==> src/rtl/pulse_emitter.sv <==
// Test-pulse transmitter: trains of pulses with programmable width, gap and count.
// Optional PULSE_EMITTER_RANDGAP_EN adds LFSR jitter (0..15 cycles) to every gap.
module pulse_emitter #(
  parameter int CNT_WIDTH = 16
) (
  input  logic                 clk,
  input  logic                 rst_n,
  input  logic                 start,
  input  logic                 stop,
  input  logic [CNT_WIDTH-1:0] cfg_width,
  input  logic [CNT_WIDTH-1:0] cfg_gap,
  input  logic [CNT_WIDTH-1:0] cfg_count,
  output logic                 o_pulse,
  output logic                 busy,
  output logic                 done,
  output logic [CNT_WIDTH-1:0] pulse_cnt
);

  localparam logic [1:0] S_IDLE = 2'd0;
  localparam logic [1:0] S_HIGH = 2'd1;
  localparam logic [1:0] S_GAP  = 2'd2;

`ifdef PULSE_EMITTER_RANDGAP_EN
  // One extra bit so a jittered gap on a near-max cfg_gap cannot wrap.
  localparam int PH_W = CNT_WIDTH + 1;
`else
  localparam int PH_W = CNT_WIDTH;
`endif

  typedef logic [PH_W-1:0] ph_t;

  logic [1:0]           state_q, state_d;
  ph_t                  phase_q, phase_d;
  logic [CNT_WIDTH-1:0] wlim_q,  wlim_d;
  logic [CNT_WIDTH-1:0] glim_q,  glim_d;
  logic [CNT_WIDTH-1:0] count_q, count_d;
  logic [CNT_WIDTH-1:0] cnt_q,   cnt_d;
  logic                 pend_q,  pend_d;
  logic                 pulse_q, pulse_d;
  logic                 done_q,  done_d;
  logic                 gap_end;

  // Terminal phase value for a configured length: max(v,1)-1.
  function automatic logic [CNT_WIDTH-1:0] norm_lim(input logic [CNT_WIDTH-1:0] v);
    return (v == '0) ? '0 : v - 1'b1;
  endfunction

  function automatic logic [CNT_WIDTH-1:0] sat_inc(input logic [CNT_WIDTH-1:0] v);
    return (v == '1) ? v : v + 1'b1;
  endfunction

`ifdef PULSE_EMITTER_RANDGAP_EN
  logic [15:0] lfsr_q, lfsr_d;
  ph_t         glen_q, glen_d;

  always_comb begin
    lfsr_d = {lfsr_q[14:0], lfsr_q[15] ^ lfsr_q[13] ^ lfsr_q[12] ^ lfsr_q[10]};
    glen_d = glen_q;
    if (state_q == S_HIGH && state_d == S_GAP) begin
      glen_d = ph_t'(glim_q) + ph_t'(lfsr_q[3:0]);
    end
  end

  always_ff @(posedge clk or negedge rst_n) begin
    if (!rst_n) begin
      lfsr_q <= 16'hACE1;
      glen_q <= '0;
    end else begin
      lfsr_q <= lfsr_d;
      glen_q <= glen_d;
    end
  end

  assign gap_end = (phase_q == glen_q);
`else
  assign gap_end = (phase_q == ph_t'(glim_q));
`endif

  always_comb begin
    state_d = state_q;
    phase_d = phase_q;
    wlim_d  = wlim_q;
    glim_d  = glim_q;
    count_d = count_q;
    cnt_d   = cnt_q;
    pend_d  = pend_q;
    pulse_d = pulse_q;
    done_d  = 1'b0;
    case (state_q)
      S_IDLE: begin
        pend_d = 1'b0;
        if (start) begin
          wlim_d  = norm_lim(cfg_width);
          glim_d  = norm_lim(cfg_gap);
          count_d = cfg_count;
          cnt_d   = {{(CNT_WIDTH-1){1'b0}}, 1'b1};
          phase_d = '0;
          pulse_d = 1'b1;
          state_d = S_HIGH;
        end
      end
      S_HIGH: begin
        pend_d = pend_q | stop;
        if (phase_q == ph_t'(wlim_q)) begin
          phase_d = '0;
          pulse_d = 1'b0;
          // A stop seen on the final high cycle still ends the train cleanly.
          if ((cnt_q == count_q && count_q != '0) || pend_q || stop) begin
            pend_d  = 1'b0;
            done_d  = 1'b1;
            state_d = S_IDLE;
          end else begin
            state_d = S_GAP;
          end
        end else begin
          phase_d = phase_q + 1'b1;
        end
      end
      S_GAP: begin
        if (stop) begin
          phase_d = '0;
          done_d  = 1'b1;
          state_d = S_IDLE;
        end else if (gap_end) begin
          phase_d = '0;
          cnt_d   = sat_inc(cnt_q);
          pulse_d = 1'b1;
          state_d = S_HIGH;
        end else begin
          phase_d = phase_q + 1'b1;
        end
      end
      default: begin
        phase_d = '0;
        pulse_d = 1'b0;
        state_d = S_IDLE;
      end
    endcase
  end

  always_ff @(posedge clk or negedge rst_n) begin
    if (!rst_n) begin
      state_q <= S_IDLE;
      phase_q <= '0;
      wlim_q  <= '0;
      glim_q  <= '0;
      count_q <= '0;
      cnt_q   <= '0;
      pend_q  <= 1'b0;
      pulse_q <= 1'b0;
      done_q  <= 1'b0;
    end else begin
      state_q <= state_d;
      phase_q <= phase_d;
      wlim_q  <= wlim_d;
      glim_q  <= glim_d;
      count_q <= count_d;
      cnt_q   <= cnt_d;
      pend_q  <= pend_d;
      pulse_q <= pulse_d;
      done_q  <= done_d;
    end
  end

  assign o_pulse   = pulse_q;
  assign busy      = (state_q != S_IDLE);
  assign done      = done_q;
  assign pulse_cnt = cnt_q;

endmodule

==> config.mk <==
export PLATFORM = asap7
export DESIGN_NAME = pulse_emitter
export DESIGN_NICKNAME = d
export VERILOG_FILES = /design/src/rtl/pulse_emitter.sv
export SDC_FILE = /design/constraint.sdc
export NUM_CORES = 1
export LEC_CHECK = 0
export BUFFER_PORTS_ARGS = -buffer_cell BUFx2_ASAP7_75t_R
export CORE_ASPECT_RATIO = 0.5
export CORE_MARGIN = 1.2
export CORE_UTILIZATION = 40
export CORNER = WC
export DETAILED_ROUTE_END_ITERATION = 8
export HOLD_SLACK_MARGIN = 3.0
export SYNTH_ARGS = -nofsm -noshare
export SYNTH_HDL_FRONTEND = slang
export SYNTH_SLANG_ARGS = --single-unit
==> constraint.sdc <==
# times in ps, capacitances in fF
create_clock -name clk -period 710 [get_ports clk]
set_clock_uncertainty 5 [all_clocks]
set_input_delay 0 -clock clk [delete_from_list [all_inputs] [get_ports clk]]
set_output_delay 0 -clock clk [all_outputs]
set_load 3 [all_outputs]
* Word level (Yosys, flattened, before mapping)
Cells that the tools add are included. W data, S select, Z words.
Storage, ports and cells: input port bits 52, logic and storage cells 70, output and inout bits 19, register bits after elaboration 85
Cells by class: equal/unequal tests 12, $add $sub $neg 4, reductions and logical operators 14, bitwise operators 1, muxes and demuxes 30
Operators with widths (number):
- $mux W16 | 10
- $eq A16 B16 Y1 | 3
- $pmux W16 S3 | 1
- $add A16 B1 Y16 const B | 2
- $logic_not A16 Y1 | 2
- $pmux W16 S2 | 1
- $sub A16 B1 Y16 const B | 2
- $eq A16 B16 Y1 const B | 1
- $reduce_bool A16 Y1 | 1
- $mux W2 | 5
- $ne A2 B2 Y1 const B | 5
- $mux W1 | 9
- $pmux W2 S3 | 1
- $reduce_bool A2 Y1 | 3
- $reduce_and A5 Y1 | 1
- $pmux W1 S2 | 2
- $reduce_and A4 Y1 | 1
- $ne A3 B3 Y1 const B | 1
- $pmux W1 S3 | 1
- $reduce_and A3 Y1 | 1
- $eq A2 B1 Y1 const B | 1
- $eq A2 B2 Y1 const B | 1
- $logic_not A2 Y1 | 1
- $logic_or A1 B1 Y1 | 2
- 3 further kinds | 3

* Depth between registers and ports, before layout
Gate-level depths: netlist (run 1).
depth in word-level cells 7, gate-level depth with buffers 9

* Worst setup path before layout (run 1)
OpenSTA, ideal clock, no wires.
path kind flip-flop to flip-flop, start point register phase_q[5], end point register cnt_q[14] (netlist: pulse_cnt[14]), path slack 178.9 ps, data required time 668.9 ps, period minus slack after synthesis 531.1 ps, data arrival time 490.0 ps, cell stages (with the launch flop) 8, buffers on the path 1, cell sequence DFFASRHQNx1 -> XOR2x2 -> OR4x1 -> OR5x1 -> OR4x1 -> BUFx2 -> NOR2x1 -> AO221x1
On the way: cells in the longest elaborated chain, start to end 3
RTL lines:
- from (decl) | line 33 | ph_t phase_q, phase_d;
- from (signal assigned) | line 154 | phase_q <= phase_d;
- $eq A16 B16 Y1 | line 76 | assign gap_end = (phase_q == ph_t'(glim_q));
- $ne A2 B2 Y1 (no source line)
- $reduce_and A5 Y1 (no source line)
- to (signal assigned) | line 158 | cnt_q <= cnt_d;
- to (decl) | line 37 | logic [CNT_WIDTH-1:0] cnt_q, cnt_d;
No other way between the ends. A chain may end at the register's enable or synchronous reset.

* Worst setup path after layout (run 1)
Same ends and word-level chain as after synthesis.

==> out/qor.yml, run 1 <==
floorplanning:
  start_util_pct: 41.3
  ios: 71
  dieArea_um2: 265
  num_rows: 35
  die_w_um: 21.9
  core_area_um2: 183
  die_h_um: 12.1
logic_synthesis:
  synthCells: 491
  netlist_area_um2: 75.7
  synth_cell_types: 33
  async_flop_share_pct: 100
  synth_ff_type: "DFFASRHQNx1"
  synth-seq-cells: 85
  synth.avg_cell_area_um2: 0.154
  ys_warn_count: 1
  seq_area_frac_synth_pct: 42.5
drt:
  drt-total-wl_mm: 1.63
  drt-vias-per-instance: 6.73
  dr_total_vias: 5925
  dr.pass1.iters: 4
  drcViolationCount: 0
  drtIter0Drc: 139
  detail-route-antenna-nets: 0
  routedWlPerCell_um: 1.85
global_route:
  use_m2_pct: 17.4
  grt_overflow_total: 0
  grt_pass1_vias: 5379
  grt_pass1_wl_mm: 2.57
  gr-usage-m3_pct: 14.5
  grt.busiest_layer: "M2"
  m4_usage_pct: 1.62
  grt_usage_pct: 7.35
  grt_max_degree: 67
timing:
  slew_viol_final: 0
  tightest_slew_ps: 237
  fmax_ghz: 1.68
  max_slew_margin_pct: 26.0
  setup_viol: 0
  whs_ps: 3.76
  hold_viol: 0
  min_period_ps: 594
  final.period_utilization_pct: 83.7
  rsz0062_at_grt: "no"
  tns_ps: 0
critical_path:
  max_stage_delay_ps: 126
  path_common_cell: "OR4x1"
  path_cells: "XOR2x2, OR4x1, OR5x1, OR4x1, NOR2x1, AO221x1"
  crit_family: "simple AND/OR/NAND/NOR gates"
  worstPathRequired_ps: 776
  critPathSlowestCell: "DFFASRHQNx1"
  critPathKind: "flip-flop to flip-flop"
  startpoint_type: "flip-flop"
  critical_path.endpoint_type: "flip-flop"
  crit_fanout: 9
  arrival_ps: 660
  crit_buf_inv: 0
finish:
  final_common_cell: "BUFx2"
  final_cell_mix: "BUFx2, DFFASRHQNx1, TIEHIx1"
  stdcell_count: 881
  nets: 859
  antenna_cells: 0
  finalInstanceArea_um2: 99.0
  fillers: 997
  drive_above_1_share_pct: 47.1
  syn_to_final_growth_pct: 30.7
clock_network:
  cts_buffer_depth: 2
  cts_setup_buffers: 0
  htreeDepth: 3
  clk_pin_slew_ps: 42
  clk_latency_ps: 97
  cts-root-buf: "BUFx4"
  cts_buffers: 9
  tritoncts: "built"
  clock-sinks: 85
flow_run:
  maxCapViolCount: 0
placement:
  port_buffers: 70
  dp_cells: 688
  place_area_um2: 84.4
  dp_hpwl_mm: 1.13
  gp_congestion: 0.574
power:
  p_per_area_nw_per_um2: 1780
  irDropWorstVdd_uv: 935
  power.leakage_nw: 1120
worst_hold_path:
  hold_path.class: "input port to flip-flop"
run_status:
  status: "completed"
report_power, final:
group | switching (W) | internal (W)
Combinational | 0.0000122 | 0.0000148
Sequential | 0.000000429 | 0.0000831
Clock | 0.0000390 | 0.0000254
timing repair:
item | in CTS | in global routing
hold buffers | 141 | 37
setup endpoints to repair | 0 | 0
endpoints found under the hold margin | 99 | 31
final timing paths:
path | slack (ps) | cells past startpoint | start | to
setup / recovery | 116 | 6 | phase_q[5] | pulse_cnt[14]
hold / removal | 4 | 5 | stop | pulse_cnt[15]
setup reg to reg | 116 | 6 | phase_q[5] | pulse_cnt[14]
hold reg to reg | 81 | 1 | glim_q[5] | glim_q[5]
max in group asynchronous | 619 | 5 | rst_n | phase_q[15]
min in group asynchronous | 19 | 6 | rst_n | count_q[5]
registers in the layout, summed over array words and instances, names as in the netlist:
name and cells:
glim_q 16, state_q 2, phase_q 16, pulse_cnt 16
wlim_q 16, o_pulse 1, pend_q 1, done 1
count_q 16
worst min-delay path, stage by stage:
cell    delay (ps)
BUFx2           20
BUFx2           26
BUFx2           32
NOR2x1          18
AO32x1          34
cells in the mapped netlist, types with 12 or more instances:
| cell type | number | share of area [%] |
|---|---|---|
| DFFASRHQNx1 | 85 | 43 |
| XOR2x2 | 49 | 10 |
| INVx1 | 37 | 2.1 |
| OR3x1 | 30 | 3.5 |
| NOR2x1 | 28 | 3.2 |
| OAI22x1 | 28 | 5.4 |
| AO21x1 | 27 | 3.1 |
| BUFx2 | 24 | 2.3 |
| AND3x1 | 21 | 2.4 |
| XNOR2x2 | 20 | 4.2 |
| OAI21x1 | 19 | 2.9 |
| OR4x1 | 18 | 2.4 |
| AND2x2 | 16 | 1.8 |
| NAND2x1 | 14 | 1.6 |
| OR2x2 | 12 | 1.4 |
kinds of logic (layout without fill, tap and decap cells):
kind of cell / count (synthesis) / count (layout) / share of synthesized area (%)
and+or+nand+nor: 161 / 161 / 19.9
buffers and inverters: 66 / 302 / 5.29
AOI/OAI and AO/OA: 109 / 109 / 17.6
other: 1 / 85 / 0.0577
DFF: 85 / 85 / 42.5
xor gates and xnor gates: 69 / 69 / 14.6
metrics by stage:
stage / setup WS [ps] / total power [W] / utilization, %
2_1_floorplan: 179 / 0.0000950 / -
3_3_place_gp: 125 / 0.000103 / 46.1
3_5_place_dp: 124 / 0.000103 / 46.1
4_1_cts: 120 / 0.000174 / 52.6
5_1_grt: 99.0 / 0.000182 / 54.0
6_report: 116 / 0.000176 / 54.0
area by class of cell:
class | instances | area, µm² | share of cell area [%]
Multi-Input combinational cell | 339 | 39.5 | 39.9
Sequential cell | 85 | 32.2 | 32.5
Timing Repair Buffer | 250 | 18.4 | 18.6
Tie cell | 85 | 3.72 | 3.75
Tap cell | 70 | 2.04 | 2.06
Inverter | 37 | 1.62 | 1.63
Clock buffer | 10 | 1.12 | 1.13
Clock inverter | 5 | 0.423 | 0.427
per-layer routing:
layer / up-vias / routed length [µm]
M7: - / 0
M6: 0 / 0
M5: 0 / 74
M4: 73 / 101
M3: 267 / 793
M2: 3310 / 658
M1: 2275 / -
Note: power is estimated with default switching activity, not from simulation.
==> inputs of run 2 (changes only) <==
Clock period 710 ps to 577 ps, I/O delays scaled along.
==> run 2 against run 1 <==
Via count grew 2.2%. Non-clock buffer count grew 22. Hold slack gained 3.0 ps. Core utilization grew 1.1 points. Critical path depth grew 1. Power grew 31%. Cell area grew 2.1%. Critical endpoint is now phase_q[11].
==> out/qor.yml, run 2 (same netlist as run 1, synthesis figures left out) <==
run_status:
  status: "completed"
flow_run:
  maxCapViolCount: 0  # unchanged
worst_hold_path:
  hold-path-endpoint: "wlim_q[15]"
  hold_path.class: "input port to flip-flop"
  hold_depth: 4  # -1
  min-delay-start: "cfg_width[15]"
placement:
  port_buffers: 70  # unchanged
  dp_hpwl_mm: 1.20  # +6.5%
  gp_congestion: 0.574  # about the same
  dp_cells: 711  # +3.3%
global_route:
  gr-usage-m3_pct: 15.4  # +0.93 points
  grt_pass1_wl_mm: 2.64  # +2.7%
  grt_overflow_total: 0  # unchanged
  grt_max_degree: 56  # -16%
  grt_pass1_vias: 5585  # +3.8%
  use_m2_pct: 17.8  # +0.38 points
  m4_usage_pct: 1.62  # unchanged
  grt_usage_pct: 7.57  # +0.23 points
  grt.busiest_layer: "M2"
drt:
  drt-vias-per-instance: 6.70  # -0.36%
  wl_m2_um: 671  # +2.0%
  dr_total_vias: 6058  # +2.2%
  wl_m3_um: 830  # +4.7%
  m4_length_um: 99  # -2.0%
  detail-route-antenna-nets: 0  # unchanged
  drtIter0Drc: 97  # -30%
  drcViolationCount: 0  # unchanged
  drt-total-wl_mm: 1.67  # +2.4%
  dr.pass1.iters: 4  # unchanged
  routedWlPerCell_um: 1.85  # -0.21%
floorplanning:
  dieArea_um2: 265  # unchanged
  ios: 71  # unchanged
  start_util_pct: 41.3  # unchanged
  die_w_um: 21.9  # unchanged
  num_rows: 35  # unchanged
  die_h_um: 12.1  # unchanged
  core_area_um2: 183  # unchanged
clock_network:
  htreeDepth: 3  # unchanged
  cts_buffer_depth: 2  # unchanged
  cts_resized: 0
  clk_latency_ps: 97  # about the same
  clk_pin_slew_ps: 39  # -3 ps
  cts_buffers: 9  # unchanged
  holdBufCountCts: 147  # +4.3%
  cts-root-buf: "BUFx4"
  cts_setup_buffers: 0  # unchanged
  tritoncts: "built"
  clock-sinks: 85  # unchanged
critical_path:
  arrival_ps: 630  # -30 ps
  crit_buf_inv: 1  # +1
  max_stage_delay_ps: 107  # -19 ps
  path_cells: "XOR2x2, OR4x1, OR5x1, OR3x1, AO221x1, BUFx3, AND2x2"
  regToRegEndpoint: "phase_q[11]"
  reg2reg_from: "glim_q[5]"
  rrSetupSlack_ps: 32  # -84 ps
  startpoint_type: "flip-flop"
  crit_fanout: 9  # unchanged
  reg2reg_depth: 7  # +1
  crit_family: "simple AND/OR/NAND/NOR gates"
  critPathSlowestCell: "DFFASRHQNx1"
  critPathKind: "flip-flop to flip-flop"
  critical_path.endpoint_type: "flip-flop"
  worstPathRequired_ps: 662  # -114 ps
finish:
  final_cell_mix: "BUFx2, DFFASRHQNx1, TIEHIx1"
  stdcell_count: 904  # +2.6%
  final_common_cell: "BUFx2"
  drive_above_1_share_pct: 48.6  # +1.5 points
  syn_to_final_growth_pct: 33.5
  antenna_cells: 0  # unchanged
  fin_util_pct: 55.2  # +1.1 points
  nets: 881  # +2.6%
timing:
  tightest_slew_ps: 213  # -24.0 ps
  hold_viol: 0  # unchanged
  min_period_ps: 545  # -49.3 ps
  max_slew_margin_pct: 33.5  # +7.5 points
  whs_ps: 6.73  # +2.97 ps
  tns_ps: 0  # unchanged
  final.period_utilization_pct: 94.4  # +11 points
  rsz0062_at_grt: "no"
  fmax_ghz: 1.84  # +9.1%
  setup_viol: 0  # unchanged
  slew_viol_final: 0  # unchanged
power:
  total_power_w: 0.000231  # +31%
  irDropWorstVdd_uv: 1130  # +21%
  p_per_area_nw_per_um2: 2280  # +28%
  power.leakage_nw: 1180  # +4.7%
run 2: cell count changes in the layout (fill, tap and decap cells not counted), sizes merged:
cell	before	now
INV	42	40
BUF	260	285
run 2: worst reg2reg max path, stage by stage (launching register included):
cell and delay, ps:
DFFASRHQNx1 107, XOR2x2 51, OR4x1 59, OR5x1 80, OR3x1 63, AO221x1 82
BUFx3 58, AND2x2 36
run 2: report_power, final:
group | leakage [nW] | internal, W | switching, W
clock network | 34.9 | 0.0000449 | 0.0000487
logic | 916 | 0.0000182 | 0.0000152
registers | 225 | 0.000102 | 0.000000398
run 2: cell type report:
class	count	area [µm²]
clock buffers	13	1.68
clock inverters	3	0.292
fillers	1027	82.1
inverters	37	1.62
multi-input cells	339	39.5
flip-flops and latches	85	32.2
well taps	70	2.04
tie cells	85	3.72
repair buffers	272	20.1
run 2: metal layers:
metal / vias up / share of wire, %
M3: 288 / 50
M7: - / 0
M6: 0 / 0
M2: 3386 / 40
M5: 0 / 4.0
M4: 64 / 5.9
M1: 2320 / -
run 2: per-stage QoR:
step	worst slack, ps	cell area (µm²)
floorplan	45.9	79.4
global placement	49.9	86.2
detailed placement	46.1	86.2
CTS	38.8	98.9
global route	21.3	101
finish	32.2	101
run 2: how the worst max path moves through the flow:
| stage | startpoint | to | slack, ps | depth (start not counted) |
|---|---|---|---|---|
| after global placement | glim_q[5] | pulse_cnt[14] | 50 | 6 |
| final | glim_q[5] | phase_q[11] | 32 | 7 |
| after CTS | glim_q[5] | pulse_cnt[14] | 39 | 6 |
| after global routing | glim_q[5] | pulse_cnt[14] | 21 | 6 |
| after floorplan | phase_q[5] | pulse_cnt[14] | 46 | 7 |
| after detailed placement | phase_q[9] | phase_q[14] | 46 | 8 |
==> inputs of run 3 (changes only) <==
Settings changed: CORE_MARGIN 1.2 to default.
==> run 3 against run 2 <==
Largest cell class unchanged. Sequential power about the same. Flip-flop and latch count unchanged. Critical path depth stayed put. Sequential share of layout area about the same. Die area fell by 5.1%. Core utilization about the same. Global-route usage up 0.50 points.
==> out/qor.yml, run 3 (same netlist as run 1, synthesis figures left out) <==
critical_path:
  rrSetupSlack_ps: 34  # about the same
  max_stage_delay_ps: 107  # about the same
  critical_path.endpoint_type: "flip-flop"
  startpoint_type: "flip-flop"
  critPathSlowestCell: "DFFASRHQNx1"
  arrival_ps: 629  # about the same
  worstPathRequired_ps: 663  # about the same
  crit_fanout: 12  # +3
  path_cells: "XOR2x2, OR4x1, OR5x1, OR3x1, AO221x1, BUFx2, AND2x2"
  critPathKind: "flip-flop to flip-flop"
floorplanning:
  ios: 71  # unchanged
  core_area_um2: 183  # unchanged
  dieArea_um2: 252  # -5.1%
  num_rows: 35  # unchanged
  die_w_um: 21.5  # -1.8%
  die_h_um: 11.7  # -3.3%
  start_util_pct: 41.3  # unchanged
timing:
  final.period_utilization_pct: 94.2  # -0.24 points
  tightest_slew_ps: 195  # -18.2 ps
  fmax_ghz: 1.84  # +0.25%
  max_slew_margin_pct: 39.2  # +5.7 points
  tns_ps: 0  # unchanged
  min_period_ps: 543  # -1.36 ps
  slew_viol_final: 0  # unchanged
  rsz0062_at_grt: "no"
  setup_viol: 0  # unchanged
  hold_viol: 0  # unchanged
placement:
  gp_congestion: 0.571  # -0.59%
  dp_hpwl_mm: 1.17  # -2.4%
  port_buffers: 70  # unchanged
drt:
  drt-total-wl_mm: 1.65  # -1.4%
  detail-route-antenna-nets: 0  # unchanged
  drt-vias-per-instance: 6.64  # -0.84%
  routedWlPerCell_um: 1.81  # -1.7%
  drtIter0Drc: 104  # +7.2%
  dr.pass1.iters: 4  # unchanged
  drcViolationCount: 0  # unchanged
  dr_total_vias: 6027  # -0.51%
clock_network:
  htreeDepth: 3  # unchanged
  cts_setup_buffers: 0  # unchanged
  clk_latency_ps: 95  # about the same
  cts_buffer_depth: 2  # unchanged
  cts_buffers: 9  # unchanged
  cts-root-buf: "BUFx4"
  clk_pin_slew_ps: 35  # -4 ps
  clock-sinks: 85  # unchanged
  tritoncts: "built"
flow_run:
  maxCapViolCount: 0  # unchanged
finish:
  final_common_cell: "BUFx2"
  final_cell_mix: "BUFx2, DFFASRHQNx1, TIEHIx1"
  antenna_cells: 0  # unchanged
  nets: 885  # +0.45%
  drive_above_1_share_pct: 48.7  # +0.18 points
  syn_to_final_growth_pct: 33.6  # about the same
power:
  power.leakage_nw: 1180  # +0.34%
  p_per_area_nw_per_um2: 2190  # -3.9%
  total_power_w: 0.000222  # -3.8%
  irDropWorstVdd_uv: 1070  # -5.3%
global_route:
  grt_overflow_total: 0  # unchanged
  grt_max_degree: 58  # +3.6%
  grt_pass1_wl_mm: 2.60  # -1.6%
  grt_pass1_vias: 5634  # +0.88%
  grt_usage_pct: 8.07  # +0.50 points
worst_hold_path:
  hold_path.class: "input port to flip-flop"
run_status:
  status: "completed"
run 3: changes by cell type in the layout (fill, tap and decap cells not counted), sizes merged:
cell / previous run / this run
BUF: 285 / 291
INV: 40 / 37
run 3: worst max-delay path: cells and delay by family, from the launching register on:
| kind | cells | cell delay, ps |
|---|---|---|
| flip-flops | 1 | 107 |
| XOR/XNOR | 1 | 51 |
| buffers and inverters | 1 | 54 |
| AO/OA/AOI/OAI | 1 | 90 |
| AND/OR/NAND/NOR | 4 | 231 |
run 3: path summary, 6_finish.rpt:
path,endpoint,start,cells after the start
setup reg to reg,phase_q[1],glim_q[5],7
hold / removal,count_q[7],cfg_count[7],5
setup / recovery,phase_q[1],glim_q[5],7
max in group asynchronous,pulse_cnt[6],rst_n,5
min in group asynchronous,wlim_q[4],rst_n,5
hold reg to reg,wlim_q[8],wlim_q[8],1
run 3: power breakdown:
| group | switching (W) | leakage, nW | total, W | internal (W) |
|---|---|---|---|---|
| combinational | 0.0000153 | 926 | 0.0000343 | 0.0000181 |
| sequential | 0.000000233 | 225 | 0.000103 | 0.000102 |
| clock | 0.0000432 | 29.5 | 0.0000849 | 0.0000417 |
run 3: layout make-up:
cell class / count / area [µm²]
Clock buffer: 15 / 1.72
Fill cell: 1016 / 82.0
Inverter: 37 / 1.62
Multi-Input combinational cell: 339 / 39.5
Sequential cell: 85 / 32.2
Tap cell: 70 / 2.04
Tie cell: 85 / 3.72
Timing Repair Buffer: 276 / 20.4
run 3: what timing repair did:
| item | CTS | global route |
|---|---|---|
| endpoints found under the setup margin | 0 | 0 |
| hold buffers | 147 | 29 |
| endpoints found under the hold margin | 112 | 23 |
run 3: metrics by stage:
stage          setup slack [ps]  utilization (%)  area, µm²  cells  hold WS [ps]
2_1_floorplan              45.9                -       79.4    575         -33.2
3_3_place_gp               45.5             47.2       86.5    716          25.3
3_5_place_dp               41.1             47.2       86.5    716          25.8
4_1_cts                    37.8             54.1       99.1    878         -40.9
5_1_grt                    22.1             55.2        101    907          3.41
6_report                   33.5             55.2        101    907          7.59
run 3: metal layers:
metal  GRT usage [%]  wire, µm  vias up
M7                 0         0        -
M6                 0         0        0
M5              1.93        57        0
M4              2.10        99       61
M3              16.7       822      270
M2              18.5       666     3369
M1                 -         -     2327
